**src/rtl/bpsk_pkg.sv**
```systemverilog
// Shared constants, types and the bit-to-symbol mapper for the BPSK transmit path.
package bpsk_pkg;

    localparam int unsigned HAM_N = 12;
    localparam int unsigned BCH_N = 15;
    localparam int unsigned BIT_W = $clog2(BCH_N + 1);

    localparam logic [1:0] SYM_POS  = 2'b01;
    localparam logic [1:0] SYM_NEG  = 2'b11;
    localparam logic [1:0] SYM_IDLE = 2'b00;

    typedef enum logic {
        IDLE = 1'b0,
        SEND = 1'b1
    } state_t;

    // Codeword selected for transmission, already widened to the BCH length.
    typedef struct packed {
        logic [BCH_N-1:0] word;
        logic [BIT_W-1:0] len;
        logic             src;
    } frame_t;

    function automatic logic [1:0] bpsk_map(input logic b);
        return b ? SYM_NEG : SYM_POS;
    endfunction

endpackage

```
**src/rtl/bpsk_tx_scheduler_if.sv**
```systemverilog
// Encoder-side handshakes and symbol-side outputs of the BPSK transmit scheduler.
interface bpsk_tx_scheduler_if;
    import bpsk_pkg::*;

    logic             ham_valid;
    logic [HAM_N-1:0] ham_data;
    logic             ham_ready;
    logic             bch_valid;
    logic [BCH_N-1:0] bch_data;
    logic             bch_ready;
    logic [1:0]       sym_out;
    logic             sym_valid;
    logic             sym_strobe;
    logic             sym_last;
    logic             src_id;
    logic             busy;

    modport master (
        output ham_valid, ham_data, bch_valid, bch_data,
        input  ham_ready, bch_ready, sym_out, sym_valid, sym_strobe, sym_last, src_id, busy
    );

    modport slave (
        input  ham_valid, ham_data, bch_valid, bch_data,
        output ham_ready, bch_ready, sym_out, sym_valid, sym_strobe, sym_last, src_id, busy
    );

endinterface

```
**src/rtl/rr_arb2.sv**
```systemverilog
// Two-way round-robin arbiter; a lone request wins, a tie goes to the side not served last.
module rr_arb2 (
    input  logic       clk,
    input  logic       rst_n,
    input  logic [1:0] i_req,
    input  logic       i_update,
    output logic [1:0] o_grant
);

    logic r_prio;  // 0 favours requester 0, 1 favours requester 1

    always_comb begin
        o_grant = i_req;
        if (i_req == 2'b11) begin
            o_grant = r_prio ? 2'b10 : 2'b01;
        end
    end

    always_ff @(posedge clk or negedge rst_n) begin
        if (!rst_n) begin
            r_prio <= 1'b0;
        end else if (i_update) begin
            r_prio <= o_grant[0];
        end
    end

endmodule

```
**src/rtl/bpsk_tx_scheduler.sv**
```systemverilog
// Round-robin scheduler that serialises Hamming/BCH codewords LSB-first into BPSK
// symbols, each held for SPS clocks.
module bpsk_tx_scheduler #(
    parameter int unsigned SPS = 4
) (
    input  logic                 clk,
    input  logic                 rst_n,
    bpsk_tx_scheduler_if.slave   bus
);
    import bpsk_pkg::*;

    localparam int unsigned      SMP_W    = (SPS > 1) ? $clog2(SPS) : 1;
    localparam logic [SMP_W-1:0] SMP_LAST = SMP_W'(SPS - 1);
    localparam logic [BIT_W-1:0] LEN_HAM  = BIT_W'(HAM_N);
    localparam logic [BIT_W-1:0] LEN_BCH  = BIT_W'(BCH_N);

    state_t           r_state;
    logic [BCH_N-2:0] r_shreg;     // bits still to send after the current symbol
    logic [BIT_W-1:0] r_len;
    logic [BIT_W-1:0] r_bit_cnt;
    logic [SMP_W-1:0] r_smp_cnt;
    logic             r_src;
    logic [1:0]       r_sym_out;
    logic             r_sym_valid;
    logic             r_sym_strobe;
    logic             r_sym_last;
    logic             r_busy;

    logic             w_idle;
    logic [1:0]       w_grant;
    logic             w_accept;
    frame_t           w_frame;

    // Ready is forced low while reset is asserted so no grant leaks out of reset.
    assign w_idle = (r_state == IDLE) && rst_n;

    rr_arb2 u_arb (
        .clk      (clk),
        .rst_n    (rst_n),
        .i_req    ({bus.bch_valid, bus.ham_valid}),
        .i_update (w_accept),
        .o_grant  (w_grant)
    );

    assign bus.ham_ready = w_idle & w_grant[0];
    assign bus.bch_ready = w_idle & w_grant[1];
    assign w_accept      = bus.ham_ready | bus.bch_ready;

    always_comb begin
        w_frame = '{word: BCH_N'(bus.ham_data), len: LEN_HAM, src: 1'b0};
        if (w_grant[1]) begin
            w_frame = '{word: bus.bch_data, len: LEN_BCH, src: 1'b1};
        end
    end

    always_ff @(posedge clk or negedge rst_n) begin
        if (!rst_n) begin
            r_state      <= IDLE;
            r_shreg      <= '0;
            r_len        <= '0;
            r_bit_cnt    <= '0;
            r_smp_cnt    <= '0;
            r_src        <= 1'b0;
            r_sym_out    <= SYM_IDLE;
            r_sym_valid  <= 1'b0;
            r_sym_strobe <= 1'b0;
            r_sym_last   <= 1'b0;
            r_busy       <= 1'b0;
        end else begin
            case (r_state)
                IDLE: begin
                    if (w_accept) begin
                        r_state      <= SEND;
                        r_shreg      <= w_frame.word[BCH_N-1:1];
                        r_len        <= w_frame.len;
                        r_src        <= w_frame.src;
                        r_bit_cnt    <= '0;
                        r_smp_cnt    <= '0;
                        r_sym_out    <= bpsk_map(w_frame.word[0]);
                        r_sym_valid  <= 1'b1;
                        r_sym_strobe <= 1'b1;
                        r_sym_last   <= 1'b0;
                        r_busy       <= 1'b1;
                    end
                end
                SEND: begin
                    if (r_smp_cnt != SMP_LAST) begin
                        r_smp_cnt    <= r_smp_cnt + SMP_W'(1);
                        r_sym_strobe <= 1'b0;
                    end else if (r_bit_cnt == r_len - BIT_W'(1)) begin
                        r_state      <= IDLE;
                        r_shreg      <= '0;
                        r_bit_cnt    <= '0;
                        r_smp_cnt    <= '0;
                        r_sym_out    <= SYM_IDLE;
                        r_sym_valid  <= 1'b0;
                        r_sym_strobe <= 1'b0;
                        r_sym_last   <= 1'b0;
                        r_busy       <= 1'b0;
                    end else begin
                        r_shreg      <= r_shreg >> 1;
                        r_bit_cnt    <= r_bit_cnt + BIT_W'(1);
                        r_smp_cnt    <= '0;
                        r_sym_out    <= bpsk_map(r_shreg[0]);
                        r_sym_strobe <= 1'b1;
                        r_sym_last   <= (r_bit_cnt + BIT_W'(1)) == (r_len - BIT_W'(1));
                    end
                end
                default: r_state <= IDLE;
            endcase
        end
    end

    assign bus.sym_out    = r_sym_out;
    assign bus.sym_valid  = r_sym_valid;
    assign bus.sym_strobe = r_sym_strobe;
    assign bus.sym_last   = r_sym_last;
    assign bus.src_id     = r_src;
    assign bus.busy       = r_busy;

endmodule

```
**src/flat_wrapper.sv**
```systemverilog
// flat-port wrapper written by rule: the top's interface ports become plain ports
module bpsk_tx_scheduler_flat import bpsk_pkg::*;
#(
    parameter int unsigned SPS = 4
)
  (clk, rst_n, bus_ham_valid, bus_ham_data, bus_bch_valid, bus_bch_data, bus_ham_ready, bus_bch_ready, bus_sym_out, bus_sym_valid, bus_sym_strobe, bus_sym_last, bus_src_id, bus_busy);
  bpsk_tx_scheduler_if bus_i ();
  input  logic clk;
  input  logic rst_n;
  input wire logic [$bits(bus_i.ham_valid)-1:0] bus_ham_valid;
  input wire logic [$bits(bus_i.ham_data)-1:0] bus_ham_data;
  input wire logic [$bits(bus_i.bch_valid)-1:0] bus_bch_valid;
  input wire logic [$bits(bus_i.bch_data)-1:0] bus_bch_data;
  output wire logic [$bits(bus_i.ham_ready)-1:0] bus_ham_ready;
  output wire logic [$bits(bus_i.bch_ready)-1:0] bus_bch_ready;
  output wire logic [$bits(bus_i.sym_out)-1:0] bus_sym_out;
  output wire logic [$bits(bus_i.sym_valid)-1:0] bus_sym_valid;
  output wire logic [$bits(bus_i.sym_strobe)-1:0] bus_sym_strobe;
  output wire logic [$bits(bus_i.sym_last)-1:0] bus_sym_last;
  output wire logic [$bits(bus_i.src_id)-1:0] bus_src_id;
  output wire logic [$bits(bus_i.busy)-1:0] bus_busy;
  assign bus_i.ham_valid = bus_ham_valid;
  assign bus_i.ham_data = bus_ham_data;
  assign bus_i.bch_valid = bus_bch_valid;
  assign bus_i.bch_data = bus_bch_data;
  assign bus_ham_ready = bus_i.ham_ready;
  assign bus_bch_ready = bus_i.bch_ready;
  assign bus_sym_out = bus_i.sym_out;
  assign bus_sym_valid = bus_i.sym_valid;
  assign bus_sym_strobe = bus_i.sym_strobe;
  assign bus_sym_last = bus_i.sym_last;
  assign bus_src_id = bus_i.src_id;
  assign bus_busy = bus_i.busy;
  bpsk_tx_scheduler #(.SPS(SPS)) u_core (.clk(clk), .rst_n(rst_n), .bus(bus_i));
endmodule
```
**config.mk**
```make
export PLATFORM = ihp-sg13g2
export DESIGN_NAME = bpsk_tx_scheduler_flat
export DESIGN_NICKNAME = d
export VERILOG_FILES = /design/src/rtl/bpsk_pkg.sv /design/src/rtl/bpsk_tx_scheduler_if.sv /design/src/rtl/rr_arb2.sv /design/src/rtl/bpsk_tx_scheduler.sv /design/src/flat_wrapper.sv
export SDC_FILE = /design/constraint.sdc
export NUM_CORES = 1
export LEC_CHECK = 0
export BUFFER_PORTS_ARGS = -buffer_cell sg13g2_buf_2
export CORE_AREA = 18 18 95 98
export DETAILED_ROUTE_END_ITERATION = 8
export DIE_AREA = 0 0 113 116
export PLACE_DENSITY = 0.86
export SYNTH_ARGS = -nofsm -noshare
export SYNTH_HDL_FRONTEND = slang
export SYNTH_SLANG_ARGS = --single-unit
```
**constraint.sdc**
```tcl
create_clock -name clk -period 1.25 [get_ports clk]
set_input_delay 0.25 -clock clk [delete_from_list [all_inputs] [get_ports clk]]
set_output_delay 0.25 -clock clk [all_outputs]
set_load 0.05 [all_outputs]
```
==> results, run 1 <==
- The maximum buffer depth of the clock tree is 2.
- The post-synthesis to final-layout area growth is 15.18%.
- After detailed routing, the number of remaining DRC violations is 0.
- The detailed router put a total of 3199 um of wire on Metal2.
- The standby leakage power is 155.4 nW.
- The mux contribution to synthesized area is 0.07035.
- The kind of start point of the critical path is a register.
- The clock net in this run drives a total of 29 sinks.
- The number of hold violations in the final report is 0.
- The maximum number of pins on one net before global-route repair is 9.
- The number of DRC markers in iteration 0 is 113.
- The final worst clock skew is 0.003943 ns.
- The worst setup path is of the register to register kind.
- The number of global-route vias before repair is 1614.
- The total setup violations reported at the end of the flow is 0.
- By area the synthesized netlist is led by dfrbpq_1 46%, mux2_1 7.0%, nand3_1 7.0%.
- Wire segments on Metal3 add up to 2533 um in the final route.
- The placed instance area is 0.003418 sq mm.
- The internal portion of total power is 2.646 mW.
- The starting density of the core is 0.5365.
- IR analysis of the VDD net gives a maximum drop of approximately 0.0094 V.
- For this run, the share of the core covered by cells in the final layout is 0.6179.
- The number of cells after detailed placement is 242.
- Summing all flip-flop and latch instances after layout gives ~0.0014 sq mm.
- The area fraction in compound gates after synthesis is 0.1393.
- The detail route stage leaves a number of antenna-violating nets equal to 0.
- Power comes to 3.929 mW.
- The flow inserted 0 tap cells.
- The total of buffers placed on input and output ports is 39.
- The largest stage delay on the critical path is 0.23 ns.
- The routed wire length is a little under 6000 um.
- The worst-margin pin slew is 0.2241 ns.
- In the synthesized netlist, the cells that appear most often are 29 x dfrbpq_1, 24 x nand3_1, 20 x inv_1.
- The number of antenna violations at the first check in global routing is 0.
- For this run the aggregate overflow at the end of global routing stands at 0.
- Post-CTS repair changed the size of 0 cells.
- In the synthesized netlist the dominant register cell turns out to be dfrbpq_1.
- The part of the total power dissipated in sequential elements is 0.503.
- At the later pin of the worst-skew pair, clock insertion delay measures 0.21 ns.
- 40 I/O pins were placed.
- The die covers between 0.01 and 0.015 sq mm.
- For this design, the slowest cell found on the critical path is dfrbpq_1.
- Of the available clock period, the critical path in the final layout requires 0.9285.
- The routed design uses 82 um of Metal4 wire.
- The number of detailed-routing iterations run before antenna repair is 4.
- The number of rows in the core area is 20.
- The largest fanout on the critical path is 8.
- The net count of the mapped netlist is 221.
- The top cell type's share of synthesized area is 0.4591.
- The last weighted congestion value of the routability-driven placer is 0.5287.
- The number of slew-limit violations in the final report is 0.
- Detailed placement finished with a half-perimeter wire length of 4665 um.
- Using the TritonRoute via totals, the vias-per-cell ratio works out to 5.980.
- In the final layout, the multi-input gates occupy roughly 0.0013 sq mm.
- The sequential area share after synthesis is 0.4591.
- For this block, the via count after detailed routing is between 1500 and 2000.
- The antenna diode count is 0.
- The number of H-tree levels is 3.
- The number of warnings printed during yosys synthesis is 1.
- The number of CTS-inserted buffers is 9.
- The CTS tree is done.
- The tree is rooted in a buf_4.
- The parity-gate share of the synthesized area counting xor and xnor cells is 0.01876.
- Max-cap violations in this run came to 0.
- The maximum frequency from static timing analysis is 861.6 MHz.
- The flow ran to the end, and the final reports show no timing, DRC or antenna violations.
- The final cell count without fillers is ~250.
- The average wire per cell in the routed design is 22.89 um.
- The distinct cell type count after synthesis is 29.
- The chip height is between 100 and 150 um.
- The clock slew seen by the registers of the worst setup and hold paths is 0.04 ns.
- The overall routing resource usage is 0.06600.
- Summing all non-filler instances in the final layout gives an area of 0.003565 sq mm.
- The aggregate negative setup slack is 0 ns.
- The fraction of power consumed by the clock network is 0.125.
- The mean instance size in the synthesized netlist is approximately 16 sq um.
- The core region is 0.005770 sq mm.
- After synthesis, the largest family of logic cells by area is simple AND/OR/NAND/NOR gates.
- The combinational fraction of design power is 0.372.
- The synthesized area is about 0.0031 sq mm.
- The net count of the finished layout is 284.
- The count of filler cells inserted in the layout is 319.
- The worst hold path belongs to the class input pin to register.
- Once the clock tree was built, the setup fixing pass inserted 0 buffers.
- The fraction of layout instances using a drive strength above 1 is 0.2008.
- In this run the horizontal extent of the chip is 113 um.
- Measured against its own limit, the worst slew margin works out to 0.9106.
- The first global-routing pass estimated ~10000 um of wire.
- The switching fraction of total power is 0.3265.
- The most common cell in the synthesized netlist is dfrbpq_1.
- For this design the ratio of total power to cell area is 1102 mW/mm^2.
- Counting I/O delays and the setup requirement, the final critical path takes 1.161 ns.
- The critical path capture point type is a register.
- The post-synthesis cell count is 190.
- The number of max-fanout violations in the final report was 0.
- The simple-gate share of the synthesized area is 0.1970.
- Buffers inserted to repair hold after CTS numbered 0.
- The cell type with the largest total area after synthesis is dfrbpq_1.
- The net load switching power is 1.283 mW.
- After synthesis the netlist holds a flip-flop and latch count of 29.
- The critical path goes through xor2_1, nand4_1, and3_1, buf_1, nand3_1, a22oi_1.
- Setup repair after global routing left no endpoint under its margin.
- For the worst setup path, the data arrival time is 1.25 ns.
- The required time at the endpoint of the critical path is between 1 and 1.5 ns.
[metal layers]
metal   vias up  track usage  part of all wire
Metal3       19       0.1041              0.44
Metal2      680       0.1658              0.55
Metal5        -            0                 0
Metal1      820            -                 -
Metal4        0            0             0.014
[sequential cells by signal (all words and copies together), names as in the netlist]
name / count
u_core.u_arb.r_prio: 1
u_core.bus.sym_last: 1
u_core.bus.sym_out: 2
u_core.bus.sym_strobe: 1
u_core.r_smp_cnt: 2
u_core.r_state: 1
u_core.r_len: 2
u_core.r_bit_cnt: 4
u_core.r_shreg: 14
u_core.bus.sym_valid: 1
[final cells by class]
class | count | share of cell area
flip-flops and latches | 29 | 0.3985
multi-input cells | 125 | 0.3695
repair buffers | 68 | 0.1603
clock buffers | 9 | 0.03664
inverters | 20 | 0.03053
clock inverters | 3 | 0.004580
[power by group through the flow]
stage	registers [mW]	logic, mW	clock network, mW
finish	1.98	1.46	0.489
global route	2.02	1.62	0.536
CTS	1.98	1.46	0.496
detailed placement	1.99	1.45	0
global placement	1.98	1.42	0
floorplan	2.08	1.13	0
[kinds of logic after synthesis]
| kind of cell | Yosys count |
|---|---|
| AOI/OAI and AO/OA | 43 |
| xor gates and xnor gates | 4 |
| buffers and inverters | 36 |
| DFF | 29 |
| muxes | 12 |
| and+or+nand+nor | 66 |
[through the flow]
step	hold WS (ns)	setup slack, ns
6_report	0.2493	0.08934
5_1_grt	0.2304	0.006962
4_1_cts	0.2452	0.09823
3_5_place_dp	0.2801	0.09924
3_3_place_gp	0.2817	0.1005
2_1_floorplan	0.2700	0.06215
[critical path: cells and delay by family, from the launching register on]
kind,cells,cell delay [ns]
AOI/OAI and AO/OA,1,0.09
buffers and inverters,1,0.19
and+or+nand+nor,3,0.39
xor gates and xnor gates,1,0.12
DFF,1,0.23
[cells in the final DEF (no fill, tap or decap), types with 4 or more instances in the layout]
| cell | count |
|---|---|
| a21oi_1 | 13 |
| a22oi_1 | 16 |
| and2_1 | 4 |
| buf_1 | 28 |
| buf_2 | 39 |
| buf_4 | 10 |
| dfrbpq_1 | 29 |
| inv_1 | 23 |
| mux2_1 | 12 |
| nand2_1 | 13 |
| nand3_1 | 24 |
| nand4_1 | 6 |
| nor2_1 | 4 |
| o21ai_1 | 11 |
[worst paths after layout]
kind	startpoint	endpoint	slack (ns)	cells after the start
worst min-delay path	bus_bch_data[13]	u_core.r_shreg[12]	0.25	3
worst max register to register	u_core.r_bit_cnt[2]	u_core.r_shreg[6]	0.09	6
worst min register to register	u_core.bus.sym_last	u_core.bus.sym_last	0.29	2
min in group asynchronous	rst_n	u_core.r_shreg[4]	0.43	2
worst max-delay path	u_core.r_bit_cnt[2]	u_core.r_shreg[6]	0.09	6
max in group asynchronous	rst_n	u_core.r_smp_cnt[1]	0.33	4
(Power assumes the default switching activity.)
==> run 2, diff against run 1 <==
RECOVER_POWER = 50   (was not set)
==> results, run 2 (synthesis gave the netlist of run 1 again) <==
- The core area is 0.005770 sq mm.
- STA classifies the critical path endpoint as a register.
- Buffers placed on the I/O ports in this run total 39.
- The worst path needs 1.158 ns of the cycle, external delays included.
- From bottom edge to top edge, the die measures 116 um.
- The routed wire length is 5794 um.
- Of the total power, registers draw 0.506.
- The combinational fraction of design power is 0.369.
- The count of filler cells inserted in the layout is 324.
- The analysis attributes to cell leakage a power of 155.2 nW.
- The tree is rooted in a buf_4.
- The overall routing resource usage is 0.06600.
- The endpoint identified for the worst register-to-register timing path is u_core.r_shreg[6].
- The share of total power dissipated in the clock network is 0.125.
- The flow ran to the end, and the final reports show no timing, DRC or antenna violations.
- The top-level port count is 40.
- The finished layout holds 254 standard cells, fillers aside.
- The final worst-path setup slack is approximately 0.092 ns.
- The worst-case vdd ir drop is between 0.009 and 0.01 V.
- The largest individual stage delay along the critical path comes from the cell dfrbpq_1.
- At the end of routability-driven placement, the weighted congestion stood at 0.5287.
- The starting density of the core is 0.5365.
- The largest stage delay on the critical path is between 0.2 and 0.25 ns.
- The net load switching power is 1.280 mW.
- After detailed routing, the average wire length per cell comes to between 20 and 25 um.
- The post-detailed-route DRC marker count is 0.
- The placed wire-length estimate is 4665 um.
- In the final layout, the registers with the most flip-flops are u_core.r_shreg x14, u_core.r_bit_cnt x4.
- The startpoint of the lowest-slack hold path is bus_bch_data[13].
- The maximum number of pins on one net before global-route repair is 9.
- The largest fanout on the critical path is 8.
- The aggregate negative setup slack is 0 ns.
- The data arrival time of the critical path is 1.24 ns.
- After clock tree synthesis, the repair step resized 0 gates.
- The number of H-tree levels is 3.
- The critical path is of the register to register type.
- The count of nets after finishing is 284.
- The post-CTS setup buffer count is 0.
- The number of max-fanout violations in the final report came to 0.
- The clock slew seen by the registers of the worst setup and hold paths is 0.04 ns.
- The repair_antennas step left the layout with diodes totalling 0.
- The internal portion of total power is roughly 2.6 mW.
- The clock sink total is 29.
- The commonest non-fill, non-tap cell in the layout is buf_1.
- In the final layout, the share of cells above drive strength 1 is 0.1693.
- Across the run, the number of max-cap violations was 0.
- Buffers inserted to repair hold after CTS numbered 0.
- The worst register-to-register path has a depth of 6.
- The category of cells accounting for the largest share of critical-path delay is simple AND/OR/NAND/NOR gates.
- In the routed layout, each cell is associated on average with a via count of 5.992.
- Headroom to the max-slew limit came out at 0.9112.
- The number of slew-limit violations in the final report is 0.
- The register with the most flip-flops in the layout has 14 of them.
- Setup repair after global routing left no endpoint under its margin.
- The worst hold path stage count is 3.
- The flow inserted 0 tap cells.
- The clock insertion delay at the later pin of the skew report is 0.21 ns.
- The placement-stage worst setup slack is 0.09924 ns.
- The die covers 0.01311 sq mm.
- The number of cells after detailed placement is 242.
- Across all layers, the routed design uses roughly 1500 vias.
- The number of rows in the core area is 20.
- For the final database, setup skew stands at 0.003871 ns.
- In this run the remaining antenna-violating nets after routing total 0.
- The floorplan die width is around 110 um.
- In the layout the commonest cells are 36 x buf_1, 31 x buf_2, 29 x dfrbpq_1, 24 x nand3_1, 23 x inv_1.
- The signal on the critical path passes through xor2_1, nand4_1, and3_1, buf_1, nand3_1, a22oi_1.
- Clock tree synthesis inserted a total of 9 buffers.
- The end point of the most critical hold path is u_core.r_shreg[12].
- Setup violations remaining at the end of the flow were counted as 0.
- Together, buffers and inverters on the worst path number 1.
- The CTS tree is done.
- The tightest min-delay check is of the input pin to register type.
- Total power for the finished layout comes to 3.904 mW.
- The kind of start point of the critical path is a register.
- The maximum buffer depth of the clock tree is 2.
- The number of antenna violations at the first check in global routing is 0.
- The setup check on the worst reg-to-reg path leaves a slack of 0.09 ns.
- The number of hold violations in the final report is 0.
- The startpoint of the most critical register-to-register path is u_core.r_bit_cnt[2].
- The required time at the endpoint of the critical path is 1.34 ns.
- From synthesis to final layout, the design area changed by 14.71%.
- The number of DRC markers in iteration 0 is 109.
- The number of global-route vias before repair is about 1600.
- The number of detailed-routing iterations run before antenna repair is 4.
- The first global-routing pass estimated 9727 um of wire.
- Derived from the worst setup path, the maximum achievable clock frequency is 863.9 MHz.
- The worst-margin pin slew is around 0.22 ns.
- The share of the clock period used by the worst path is 0.9260.
- The power per cell area is around 1100 mW/mm^2.
- The switching fraction of total power is 0.3278.
- The top register by number of flip-flops is u_core.r_shreg.
- Summed over all layers, the global routing overflow is 0.
run 2: changes by cell type in the layout (fill, tap and decap cells not counted):
cell / change
buf_1: +8
buf_2: -8
run 2: worst max-delay path by stage:
stage / end / cells after the start / start / slack (ns)
global route: u_core.r_shreg[7] / 6 / u_core.r_bit_cnt[2] / 0.007
global placement: u_core.r_shreg[4] / 7 / rst_n / 0.10
detailed placement: u_core.r_shreg[4] / 7 / rst_n / 0.1
finish: u_core.r_shreg[6] / 6 / u_core.r_bit_cnt[2] / 0.09
floorplan: u_core.r_state / 7 / u_core.r_len[1] / 0.06
CTS: u_core.r_shreg[6] / 6 / u_core.r_bit_cnt[2] / 0.1
run 2: power groups by stage:
stage	logic (mW)	clock network (mW)	registers, mW
finish	1.44	0.489	1.98
global route	1.60	0.536	2.01
CTS	1.46	0.496	1.98
detailed placement	1.45	0	1.99
global placement	1.42	0	1.98
floorplan	1.13	0	2.08
run 2: tightest hold or removal path, cell delays in order:
cell     delay, ns
buf_2         0.05
a22oi_1       0.06
o21ai_1       0.04
run 2: stage by stage:
step	hold slack (ns)	utilization	cell area [sq um]
after floorplan	0.2700	-	3095
after global placement	0.2817	0.5925	3418
after detailed placement	0.2801	0.5925	3418
after CTS	0.2452	0.6179	3565
after global routing	0.2304	0.6154	3551
final	0.2493	0.6154	3551
run 2: final cells by class:
cell class,count,area [sq um],share of cell area
clock buffer,9,130.6,0.03679
clock inverter,3,16.33,0.004599
inverter,20,108.9,0.03066
multi-input combinational,125,1317,0.3710
sequential,29,1421,0.4001
timing repair buffer,68,557.0,0.1569
run 2: per-layer routing:
layer / wire length (um) / vias to the layer above / share of wire / GRT usage
Metal5: 0 / - / 0 / 0
Metal4: 109 / 0 / 0.019 / 0
Metal3: 2528 / 19 / 0.44 / 0.1041
Metal2: 3156 / 683 / 0.54 / 0.1658
Metal1: - / 820 / - / -
==> run 3, diff against run 2 <==
--- a/config.mk
+++ b/config.mk
@@ -6,9 +6,9 @@
 export NUM_CORES = 1
 export LEC_CHECK = 0
-export BUFFER_PORTS_ARGS = -buffer_cell sg13g2_buf_2
-export CORE_AREA = 18 18 95 98
+export CORE_AREA = 18 18 91 94
 export DETAILED_ROUTE_END_ITERATION = 8
-export DIE_AREA = 0 0 113 116
-export PLACE_DENSITY = 0.86
+export DIE_AREA = 0 0 109 112
+export DONT_BUFFER_PORTS = 1
+export PLACE_DENSITY = 0.84
 export RECOVER_POWER = 50
 export SYNTH_ARGS = -nofsm -noshare
==> constraint.sdc (replaced) <==
create_clock -name clk -period 1.25 [get_ports clk]
set_input_delay 0.25 -clock clk [delete_from_list [all_inputs] [get_ports clk]]
set_output_delay 0.25 -clock clk [all_outputs]
set_load 0.1 [all_outputs]
==> results, run 3 (synthesis gave the netlist of run 1 again) <==
- The maximum buffer depth of the clock tree is 2.
- The setup path with the least slack is of type register to register.
- The number of global-route vias before repair is 1481.
- The die covers 0.01221 sq mm.
- The minimum clock period is roughly 1.2 ns.
- The maximum number of pins on one net before global-route repair is 31.
- The chip height is between 100 and 150 um.
- The area taken by flip-flops and latches is 0.001422 sq mm.
- The post-synthesis to final-layout area growth is 5.862%.
- The average vias per placed instance is about 7.
- The routed layout has around 1500 vias.
- The fraction of layout instances using a drive strength above 1 is 0.08796.
- Of the available clock period, the critical path in the final layout requires 0.9447.
- The number of rows in the core area is 19.
- The number of detailed-routing iterations run before antenna repair is 4.
- The kind of start point of the critical path is a register.
- The critical path crosses 6 cells after its start point.
- The last weighted congestion value of the routability-driven placer is 0.5164.
- The number of hold violations in the final report is 0.
- After detailed routing, the average wire length per cell comes to approximately 28 um.
- Based on the critical path, the design can be clocked at up to 846.9 MHz.
- The register with the most flip-flops in the layout has 14 of them.
- The endpoint of the worst setup timing path is u_core.r_bit_cnt[2].
- The startpoint of the most critical register-to-register path is u_core.r_bit_cnt[3].
- The starting density of the core is 0.5946.
- Walking the worst path, the cells encountered are and2_1, nand4_1, and3_1, buf_1, nand4_1, nand3_1.
- The well tap count is 0.
- In the final layout, the registers with the most flip-flops are u_core.r_shreg x14, u_core.r_bit_cnt x4.
- Data on the critical path arrives at its endpoint at 1.28 ns.
- The worst hold-check slack is 0.1273 ns.
- 40 I/O pins were placed.
- After the last flow step, the layout net total stands at ~240.
- The top register by number of flip-flops is u_core.r_shreg.
- The count of filler cells inserted in the layout is 266.
- The share of the core filled with cells in the final layout is 0.6295.
- The reg-to-reg setup timing slack is 0.07 ns.
- The cell type with the highest occurrence count on the critical path is nand4_1.
- The remaining global-route overflow is 0.
- The Metal4 track utilization from global routing is 0.003234.
- The headroom to the max-slew limit is 0.8200.
- The number of DRC markers in iteration 0 is approximately 130.
- The critical path buffer and inverter count is 1.
- The core area is between 0.005 and 0.006 sq mm.
- In this run the remaining antenna-violating nets after routing total 0.
- For this run, global-route usage on Metal2 was measured as 0.2272.
- The clock insertion delay at the later pin of the skew report is 0.22 ns.
- The antenna diode count is 0.
- The count of max-cap constraint violations is 0.
- Clock skew on the completed layout was measured at 0.005324 ns.
- IR analysis of the VDD net gives a maximum drop of 0.01065 V.
- Counting cells, the worst reg-to-reg path comes to 6.
- For this run, global-route usage on Metal3 was measured as 0.09014.
- Leaving out fill and tap cells, the most frequent cell in the layout is dfrbpq_1.
- Power spread over the standard cell area amounts to 1271 mW/mm^2.
- The path type of the worst min-delay path is input pin to async pin.
- The multi-input combinational cells in the finished layout cover a total of around 0.0013 sq mm.
- Summed over all nets, the half-perimeter wirelength after detailed placement is 4746 um.
- The CTS tree is done.
- The root buffer cell chosen for the clock tree is buf_4.
- The slowest stage of the critical path is the dfrbpq_1 cell.
- For this run, the total global-route usage over all layers was measured as 0.07469.
- The number of CTS-inserted buffers is 9.
- The H-tree was split into 3 levels.
- The first global-routing pass estimated 9878 um of wire.
- The floorplan die width is 109 um.
- In the layout the commonest cells are 28 x dfrbpq_1, 24 x nand3_1, 24 x buf_1, 23 x inv_1, 16 x a22oi_1.
- The worst-margin pin slew is 0.4514 ns.
- STA classifies the critical path endpoint as a register.
- The standby leakage power is 140.7 nW.
- Setup repair after global routing left no endpoint under its margin.
- The required time at the endpoint of the critical path is around 1.3 ns.
- The total setup violations reported at the end of the flow is 0.
- The largest stage delay on the critical path is approximately 0.24 ns.
- The category of cells accounting for the largest share of critical-path delay is simple AND/OR/NAND/NOR gates.
- The clock sink total is 29.
- The number of antenna violations at the first check in global routing was 0.
- The most critical setup path has its startpoint at u_core.r_bit_cnt[3].
- After detailed routing, the number of remaining DRC violations is 0.
- The number of slew-limit violations in the final report is 0.
- After global routing, the most crowded layer is Metal2.
- The aggregate negative setup slack is 0 ns.
- In this run the critical register-to-register path is captured at u_core.r_bit_cnt[2].
- Wires add up to 6065 um.
- The flow ran to the end, and the final reports show no timing, DRC or antenna violations.
- The number of max-fanout violations in the final report is 0.
- The clock slew seen by the registers of the worst setup and hold paths is 0.04 ns.
- Along the worst path, the maximum fanout reaches 7.
- The total of buffers placed on input and output ports is 0.
-- run 3: cell count changes in the layout (fill, tap and decap cells not counted) --
cell	previous run	this run
nor2_1	4	3
dfrbpq_1	29	28
buf_8	0	3
buf_1	36	24
nor2_2	0	1
buf_2	31	2
dfrbpq_2	0	1
-- run 3: what timing repair did --
item	in CTS	in global routing
setup buffers	0	0
hold buffers	0	0
endpoints found under the setup margin	0	1
resized for setup	0	1
-- run 3: how the worst min path moves through the flow --
stage,from,slack [ns],to,cells past startpoint
2_1_floorplan,u_core.u_arb.r_prio,0.27,u_core.u_arb.r_prio,2
3_3_place_gp,u_core.u_arb.r_prio,0.28,u_core.u_arb.r_prio,2
3_5_place_dp,u_core.r_shreg[2],0.29,u_core.r_shreg[2],2
4_1_cts,rst_n,0.13,u_core.r_shreg[10],0
5_1_grt,rst_n,0.11,u_core.r_shreg[10],0
6_report,rst_n,0.13,u_core.r_shreg[10],0
-- run 3: routing by layer --
layer | part of all wire | vias up | wire length (um)
Metal3 | 0.37 | 79 | 2233
Metal2 | 0.56 | 712 | 3379
Metal5 | 0 | - | 0
Metal4 | 0.075 | 0 | 452
Metal1 | - | 737 | -
-- run 3: layout make-up --
type	instances	area share
Sequential cell	29	0.4341
Inverter	20	0.03322
Timing Repair Buffer	26	0.07586
Clock inverter	3	0.004983
Clock buffer	13	0.04873
Multi-Input combinational cell	125	0.4031
-- run 3: stage by stage --
step                      instance area, sq um  instances  setup slack, ns  power [mW]
after CTS                                 3277        216          0.07816       4.164
after global placement                    3101        200           0.1498       3.485
after global routing                      3277        216         0.006451       4.407
after floorplan                           3101        190          0.08426       3.403
final                                     3277        216          0.06918       4.164
after detailed placement                  3101        200           0.1002       3.615
-- run 3: where the power goes --
| part | switching [mW] | internal, mW |
|---|---|---|
| sequential | 0.290 | 1.80 |
| clock | 0.234 | 0.306 |
| combinational | 0.999 | 0.538 |
| total | 1.52 | 2.64 |
